## src/rtl/sub_share_ctrl_if.sv

```systemverilog
// Bus bundle for sub_share_ctrl: requester handshake, subtracter link, result and status.
interface sub_share_ctrl_if #(
  parameter int unsigned N   = 4,
  parameter int unsigned IDW = 2
);
  logic             enable;
  logic             drain;
  logic [N-1:0]     req;
  logic [8*N-1:0]   req_a;
  logic [8*N-1:0]   req_b;
  logic [N-1:0]     gnt;
  logic [7:0]       sub_a;
  logic [7:0]       sub_b;
  logic [8:0]       sub_result;
  logic             res_valid;
  logic [IDW-1:0]   res_id;
  logic [8:0]       res_data;
  logic [IDW+1:0]   inflight;
  logic             idle;

  // Environment side: requesters, sequencer and the attached subtracter
  modport master (
    output enable, drain, req, req_a, req_b, sub_result,
    input  gnt, sub_a, sub_b, res_valid, res_id, res_data, inflight, idle
  );

  // Controller side
  modport slave (
    input  enable, drain, req, req_a, req_b, sub_result,
    output gnt, sub_a, sub_b, res_valid, res_id, res_data, inflight, idle
  );
endinterface

```

## src/rtl/sub_share_ctrl.sv

```systemverilog
// Round-robin sharing of one fixed-latency 8-bit subtracter among N requesters,
// with a tag pipeline returning each result alongside its requester ID.
module sub_share_ctrl #(
  parameter int unsigned N       = 4,
  parameter int unsigned IDW     = 2,
  parameter int unsigned SUB_LAT = 2
) (
  input logic             clk,
  input logic             rst,
  sub_share_ctrl_if.slave bus
);
  localparam int unsigned CW = IDW + 2;

  typedef enum logic [1:0] {StIdle, StRun, StDrain} state_e;

  state_e                    state_q, state_d;
  logic [IDW-1:0]            ptr_q, ptr_d;
  logic [SUB_LAT:0]          tag_vld_q, tag_vld_d;
  logic [SUB_LAT:0][IDW-1:0] tag_id_q, tag_id_d;
  logic [7:0]                sub_a_q, sub_a_d;
  logic [7:0]                sub_b_q, sub_b_d;
  logic                      res_valid_q, res_valid_d;
  logic [IDW-1:0]            res_id_q, res_id_d;
  logic [8:0]                res_data_q, res_data_d;
  logic [CW-1:0]             inflight_q, inflight_d;
  logic                      idle_q, idle_d;

  logic                      grant;
  logic [IDW-1:0]            grant_idx;
  logic [IDW-1:0]            cand;
  logic [N-1:0]              gnt;

  // Round-robin search from ptr; issue only in RUN, and drain/reset win over any request
  always_comb begin
    grant     = 1'b0;
    grant_idx = ptr_q;
    cand      = '0;
    for (int unsigned o = 0; o < N; o++) begin
      cand = IDW'((32'(ptr_q) + o) % N);
      if (!grant && bus.req[cand]) begin
        grant     = 1'b1;
        grant_idx = cand;
      end
    end
    if (state_q != StRun || bus.drain || rst) begin
      grant = 1'b0;
    end
    gnt = '0;
    if (grant) begin
      gnt[grant_idx] = 1'b1;
    end
  end

  // Next state for operands, tag pipeline, result registers, counter and FSM
  always_comb begin
    ptr_d   = ptr_q;
    sub_a_d = sub_a_q;
    sub_b_d = sub_b_q;
    if (grant) begin
      ptr_d   = IDW'((32'(grant_idx) + 1) % N);
      sub_a_d = bus.req_a[{grant_idx, 3'b000} +: 8];
      sub_b_d = bus.req_b[{grant_idx, 3'b000} +: 8];
    end

    // Stage 0 travels with sub_a/sub_b, stage SUB_LAT lines up with sub_result
    tag_vld_d = {tag_vld_q[SUB_LAT-1:0], grant};
    tag_id_d  = {tag_id_q[SUB_LAT-1:0], grant_idx};

    res_valid_d = tag_vld_q[SUB_LAT];
    res_id_d    = tag_vld_q[SUB_LAT] ? tag_id_q[SUB_LAT] : res_id_q;
    res_data_d  = tag_vld_q[SUB_LAT] ? bus.sub_result : res_data_q;

    inflight_d = inflight_q + CW'(grant) - CW'(res_valid_q);

    state_d = state_q;
    unique case (state_q)
      StIdle:  if (bus.enable) state_d = StRun;
      StRun:   if (bus.drain) state_d = StDrain;
      StDrain: if (inflight_q == '0 && tag_vld_q == '0) state_d = StIdle;
      default: state_d = StIdle;
    endcase

    idle_d = (state_d == StIdle);
  end

  // State and registered outputs; reset discards anything in flight
  always_ff @(posedge clk or posedge rst) begin
    if (rst) begin
      state_q     <= StIdle;
      ptr_q       <= '0;
      tag_vld_q   <= '0;
      tag_id_q    <= '0;
      sub_a_q     <= '0;
      sub_b_q     <= '0;
      res_valid_q <= 1'b0;
      res_id_q    <= '0;
      res_data_q  <= '0;
      inflight_q  <= '0;
      idle_q      <= 1'b1;
    end else begin
      state_q     <= state_d;
      ptr_q       <= ptr_d;
      tag_vld_q   <= tag_vld_d;
      tag_id_q    <= tag_id_d;
      sub_a_q     <= sub_a_d;
      sub_b_q     <= sub_b_d;
      res_valid_q <= res_valid_d;
      res_id_q    <= res_id_d;
      res_data_q  <= res_data_d;
      inflight_q  <= inflight_d;
      idle_q      <= idle_d;
    end
  end

  assign bus.gnt       = gnt;
  assign bus.sub_a     = sub_a_q;
  assign bus.sub_b     = sub_b_q;
  assign bus.res_valid = res_valid_q;
  assign bus.res_id    = res_id_q;
  assign bus.res_data  = res_data_q;
  assign bus.inflight  = inflight_q;
  assign bus.idle      = idle_q;
endmodule
```

## src/flat_wrapper.sv

```systemverilog
// flat-port wrapper written by rule: the top's interface ports become plain ports
module sub_share_ctrl_flat 
#(
  parameter int unsigned N       = 4,
  parameter int unsigned IDW     = 2,
  parameter int unsigned SUB_LAT = 2
)
  (clk, rst, bus_enable, bus_drain, bus_req, bus_req_a, bus_req_b, bus_sub_result, bus_gnt, bus_sub_a, bus_sub_b, bus_res_valid, bus_res_id, bus_res_data, bus_inflight, bus_idle);
  sub_share_ctrl_if #(.N(N), .IDW(IDW)) bus_i ();
  input logic clk;
  input logic rst;
  input wire logic [$bits(bus_i.enable)-1:0] bus_enable;
  input wire logic [$bits(bus_i.drain)-1:0] bus_drain;
  input wire logic [$bits(bus_i.req)-1:0] bus_req;
  input wire logic [$bits(bus_i.req_a)-1:0] bus_req_a;
  input wire logic [$bits(bus_i.req_b)-1:0] bus_req_b;
  input wire logic [$bits(bus_i.sub_result)-1:0] bus_sub_result;
  output wire logic [$bits(bus_i.gnt)-1:0] bus_gnt;
  output wire logic [$bits(bus_i.sub_a)-1:0] bus_sub_a;
  output wire logic [$bits(bus_i.sub_b)-1:0] bus_sub_b;
  output wire logic [$bits(bus_i.res_valid)-1:0] bus_res_valid;
  output wire logic [$bits(bus_i.res_id)-1:0] bus_res_id;
  output wire logic [$bits(bus_i.res_data)-1:0] bus_res_data;
  output wire logic [$bits(bus_i.inflight)-1:0] bus_inflight;
  output wire logic [$bits(bus_i.idle)-1:0] bus_idle;
  assign bus_i.enable = bus_enable;
  assign bus_i.drain = bus_drain;
  assign bus_i.req = bus_req;
  assign bus_i.req_a = bus_req_a;
  assign bus_i.req_b = bus_req_b;
  assign bus_i.sub_result = bus_sub_result;
  assign bus_gnt = bus_i.gnt;
  assign bus_sub_a = bus_i.sub_a;
  assign bus_sub_b = bus_i.sub_b;
  assign bus_res_valid = bus_i.res_valid;
  assign bus_res_id = bus_i.res_id;
  assign bus_res_data = bus_i.res_data;
  assign bus_inflight = bus_i.inflight;
  assign bus_idle = bus_i.idle;
  sub_share_ctrl #(.N(N), .IDW(IDW), .SUB_LAT(SUB_LAT)) u_core (.clk(clk), .rst(rst), .bus(bus_i));
endmodule
```

## config.mk

```make
export PLATFORM = asap7
export DESIGN_NAME = sub_share_ctrl_flat
export DESIGN_NICKNAME = d
export VERILOG_FILES = /design/src/rtl/sub_share_ctrl_if.sv /design/src/rtl/sub_share_ctrl.sv /design/src/flat_wrapper.sv
export SDC_FILE = /design/constraint.sdc
export NUM_CORES = 1
export LEC_CHECK = 0
export BUFFER_PORTS_ARGS = -buffer_cell BUFx4_ASAP7_75t_R
export CORE_UTILIZATION = 50
export CORNER = TC
export CTS_CLUSTER_SIZE = 24
export DETAILED_ROUTE_END_ITERATION = 8
export GPL_ROUTABILITY_DRIVEN = 0
export MAX_ROUTING_LAYER = M5
export PLACE_DENSITY = 0.84
export SETUP_SLACK_MARGIN = 10.0
export SYNTH_ARGS = -nofsm -noshare
export SYNTH_HDL_FRONTEND = slang
export SYNTH_SLANG_ARGS = --single-unit
```

## constraint.sdc

```tcl
# times in ps, capacitances in fF
create_clock -name clk -period 419 [get_ports clk]
set_input_delay 62.85 -clock clk [delete_from_list [all_inputs] [get_ports clk]]
set_output_delay 62.85 -clock clk [all_outputs]
set_load 1 [all_outputs]
```

==> impl_metrics.tcl <==
set metrics [dict create \
    skew_ps 5.78 \
    ys_seq_area_frac 0.440 \
    leakage_nw 38.3 \
    critical_path.cell_chain "INVx1 > OR4x1 > AO21x2 > OR2x4 > NOR2x1 > BUFx4" \
    syn_to_final_growth_pct 38.8 \
    p_comb_frac 0.515 \
    maxCapViolCount 0 \
    nNetsFinal 505 \
    die_h_um 10.9 \
    cts_tree "built" \
    p_int_uw 407 \
    drive_gt1_frac 0.392 \
    n_antenna_cell 0 \
    clock_path_buffers 2 \
    switching_share 0.361 \
    worstSkewPairLatency_ps 59 \
    wire_per_inst_um 1.85 \
    syn_area_um2 39.7 \
    power_frac_seq 0.382 \
    drc_errors 0 \
    dp_hpwl_um 713 \
    die_w_um 10.9 \
    grt_max_degree 47 \
    hold_viol 0 \
    ant_nets 0 \
    grt_pass1_wl_mm 1.45 \
    clkSinkCount 46 \
    synth-seq-cells 46 \
    viasPerCell 6.30 \
    finalWirelength_um 904 \
    hp-class "input pin to register" \
    min_period_over_period 0.932 \
    start_util 0.518 \
    cp.required_ps 356 \
    syn_avg_cell_area_um2 0.151 \
    die_area_um2 119 \
    rr_startpoint "u_core.state_q[1]" \
    utilization 0.720 \
    finalPower_uw 636 \
    relSlewSlack 0.532 \
    grt_pass1_vias 3057 \
    min_from "bus_sub_result[5]" \
    setup_viol 0 \
    coreArea_um2 76.5 \
    setup_tns_ps 0 \
    placed_cells 479 \
    path_clk_slew_ps 48 \
    startpoint_type "register" \
    grt_use_total 0.123 \
    finalWorstSetupSlack_ps 28.5 \
    synth_cell_types 30 \
    dpl_worst_slack_ps 80.5 \
    max_freq_mhz 2560 \
    arrival_ps 328 \
    htree_levels 2 \
    synth_cells 263 \
    stdcell_count 488 \
    port_buffers 117 \
    max-vdd-ir-drop_uv 2980 \
    async_flop_share 1.00 \
    power.density_nw_per_um2 11600 \
    synthFlopType "DFFASRHQNx1" \
    power_frac_clock 0.103 \
    dr.pass1.iters 4 \
    worstSetupEndpointType "primary output" \
    cts_buffers 5 \
    fin_crit_ps 391 \
    max_stage_delay_ps 76 \
    slew_viol_final 0 \
    switching_power_uw 230 \
    slowest_stage "DFFASRHQNx1" \
    drt_iter0_drc 90 \
    holdBufCountCts 0 \
    n_fill_cell 430 \
    path_class "register to primary output" \
    root_buffer "BUFx2" \
    final_cell_area_um2 55.1 \
    worst_pin_slew_ps 150 \
    rsz0062_at_grt "no" \
    outcome "complete, no violations" \
    grt_overflow 0 \
    io_pins 118 \
    routed-via-count 3074 \
    place_area_um2 54.3 \
    row_count 32 \
    cp_max_fo 13 \
    fin_worst_hold_slack_ps 20.5 \
    startpoint "u_core.state_q[1]" \
    yosys_warnings 1 \
]
## sequential cells by signal (all words and copies together), names as in the netlist
signal and count:
u_core.bus.idle 1, u_core.bus.inflight 4, u_core.bus.res_data 9, u_core.bus.res_id 2
u_core.bus.res_valid 1, u_core.bus.sub_a 8, u_core.bus.sub_b 8, u_core.ptr_q 2
u_core.state_q 2, u_core.tag_id_d 4, u_core.tag_id_q 2, u_core.tag_vld_q 3
## path summary, 6_finish.rpt
path	to	slack, ps	depth (start not counted)
max	bus_gnt[1]	28	6
min	u_core.bus.res_data[5]	21	2
max reg2reg	u_core.bus.sub_a[1]	110	7
min reg2reg	u_core.tag_id_d[5]	40	1
max in group asynchronous	u_core.bus.idle	309	3
min in group asynchronous	u_core.ptr_q[0]	42	3
## timing repair
item / in CTS / in global routing
setup buffers: 0 / 1
endpoints found under the setup margin: 0 / 4
gates resized for setup: 0 / 2
## layer usage
metal	up-vias	wire length, um	global-route usage	share of wire
M1	1162	-	-	-
M2	1613	304	0.201	0.34
M3	220	424	0.175	0.47
M4	79	84	0.0311	0.093
M5	0	91	0.0601	0.10
M6	0	0	-	0
M7	-	0	-	0
## worst max-delay path: cells and delay by family, from the launching register on
family                 cells  cell delay [ps]
AOI/OAI and AO/OA          1               46
buffers and inverters      2               38
DFF                        1               76
and+or+nand+nor            3              106
## power groups by stage
stage	Sequential (mW)	Combinational, mW	Clock, mW
2_1_floorplan	0.242	0.222	0
3_3_place_gp	0.247	0.323	0
3_5_place_dp	0.249	0.327	0
4_1_cts	0.244	0.328	0.0658
5_1_grt	0.247	0.344	0.0696
6_report	0.243	0.327	0.0655
## cell usage after synthesis (all sizes together) (3+ instances only)
library cell	number	area, um^2
AND2	12	1.05
AND3	32	2.80
AND4	4	0.408
AO21	17	1.50
AOI211	45	7.87
BUF	18	1.88
DFFASRHQN	46	17.4
INV	48	2.11
NAND2	9	0.904
NOR2	10	0.875
OA21	3	0.306
XNOR2	5	0.802
## cell type report
cell class                 instances  area (um^2)  area share
timing repair buffer             126         12.7       0.231
clock inverter                     3        0.306     0.00556
sequential                        46         17.4       0.317
tie                               46         2.01      0.0365
multi-input combinational        150         18.2       0.331
tap                               64         1.87      0.0339
clock buffer                       5        0.365     0.00662
inverter                          48         2.13      0.0386
## cells by family (layout without fill, tap and decap cells)
| group | count (synthesis) | after routing | synth area share |
|---|---|---|---|
| AND/OR/NAND/NOR | 71 | 71 | 0.161 |
| flip-flops | 46 | 46 | 0.440 |
| other | 1 | 46 | 0.00110 |
| buffers and inverters | 66 | 182 | 0.101 |
| AO/OA/AOI/OAI | 72 | 72 | 0.268 |
| adder cells (fa/ha/maj) | 1 | 1 | 0.00515 |
| XOR/XNOR | 6 | 6 | 0.0243 |
## cells in the final DEF (no fill, tap or decap), types with 3 or more instances in the layout
cell,count
NOR2x1,10
DFFASRHQNx1,46
TIEHIx1,46
INVx1,46
AND4x1,4
NAND2x1,7
BUFx2,5
BUFx3,9
AO21x1,15
AND2x2,12
BUFx4,117
XNOR2x2,5
AND3x1,32
AOI211x1,45
OA21x2,3
(Power assumes the default switching activity.)
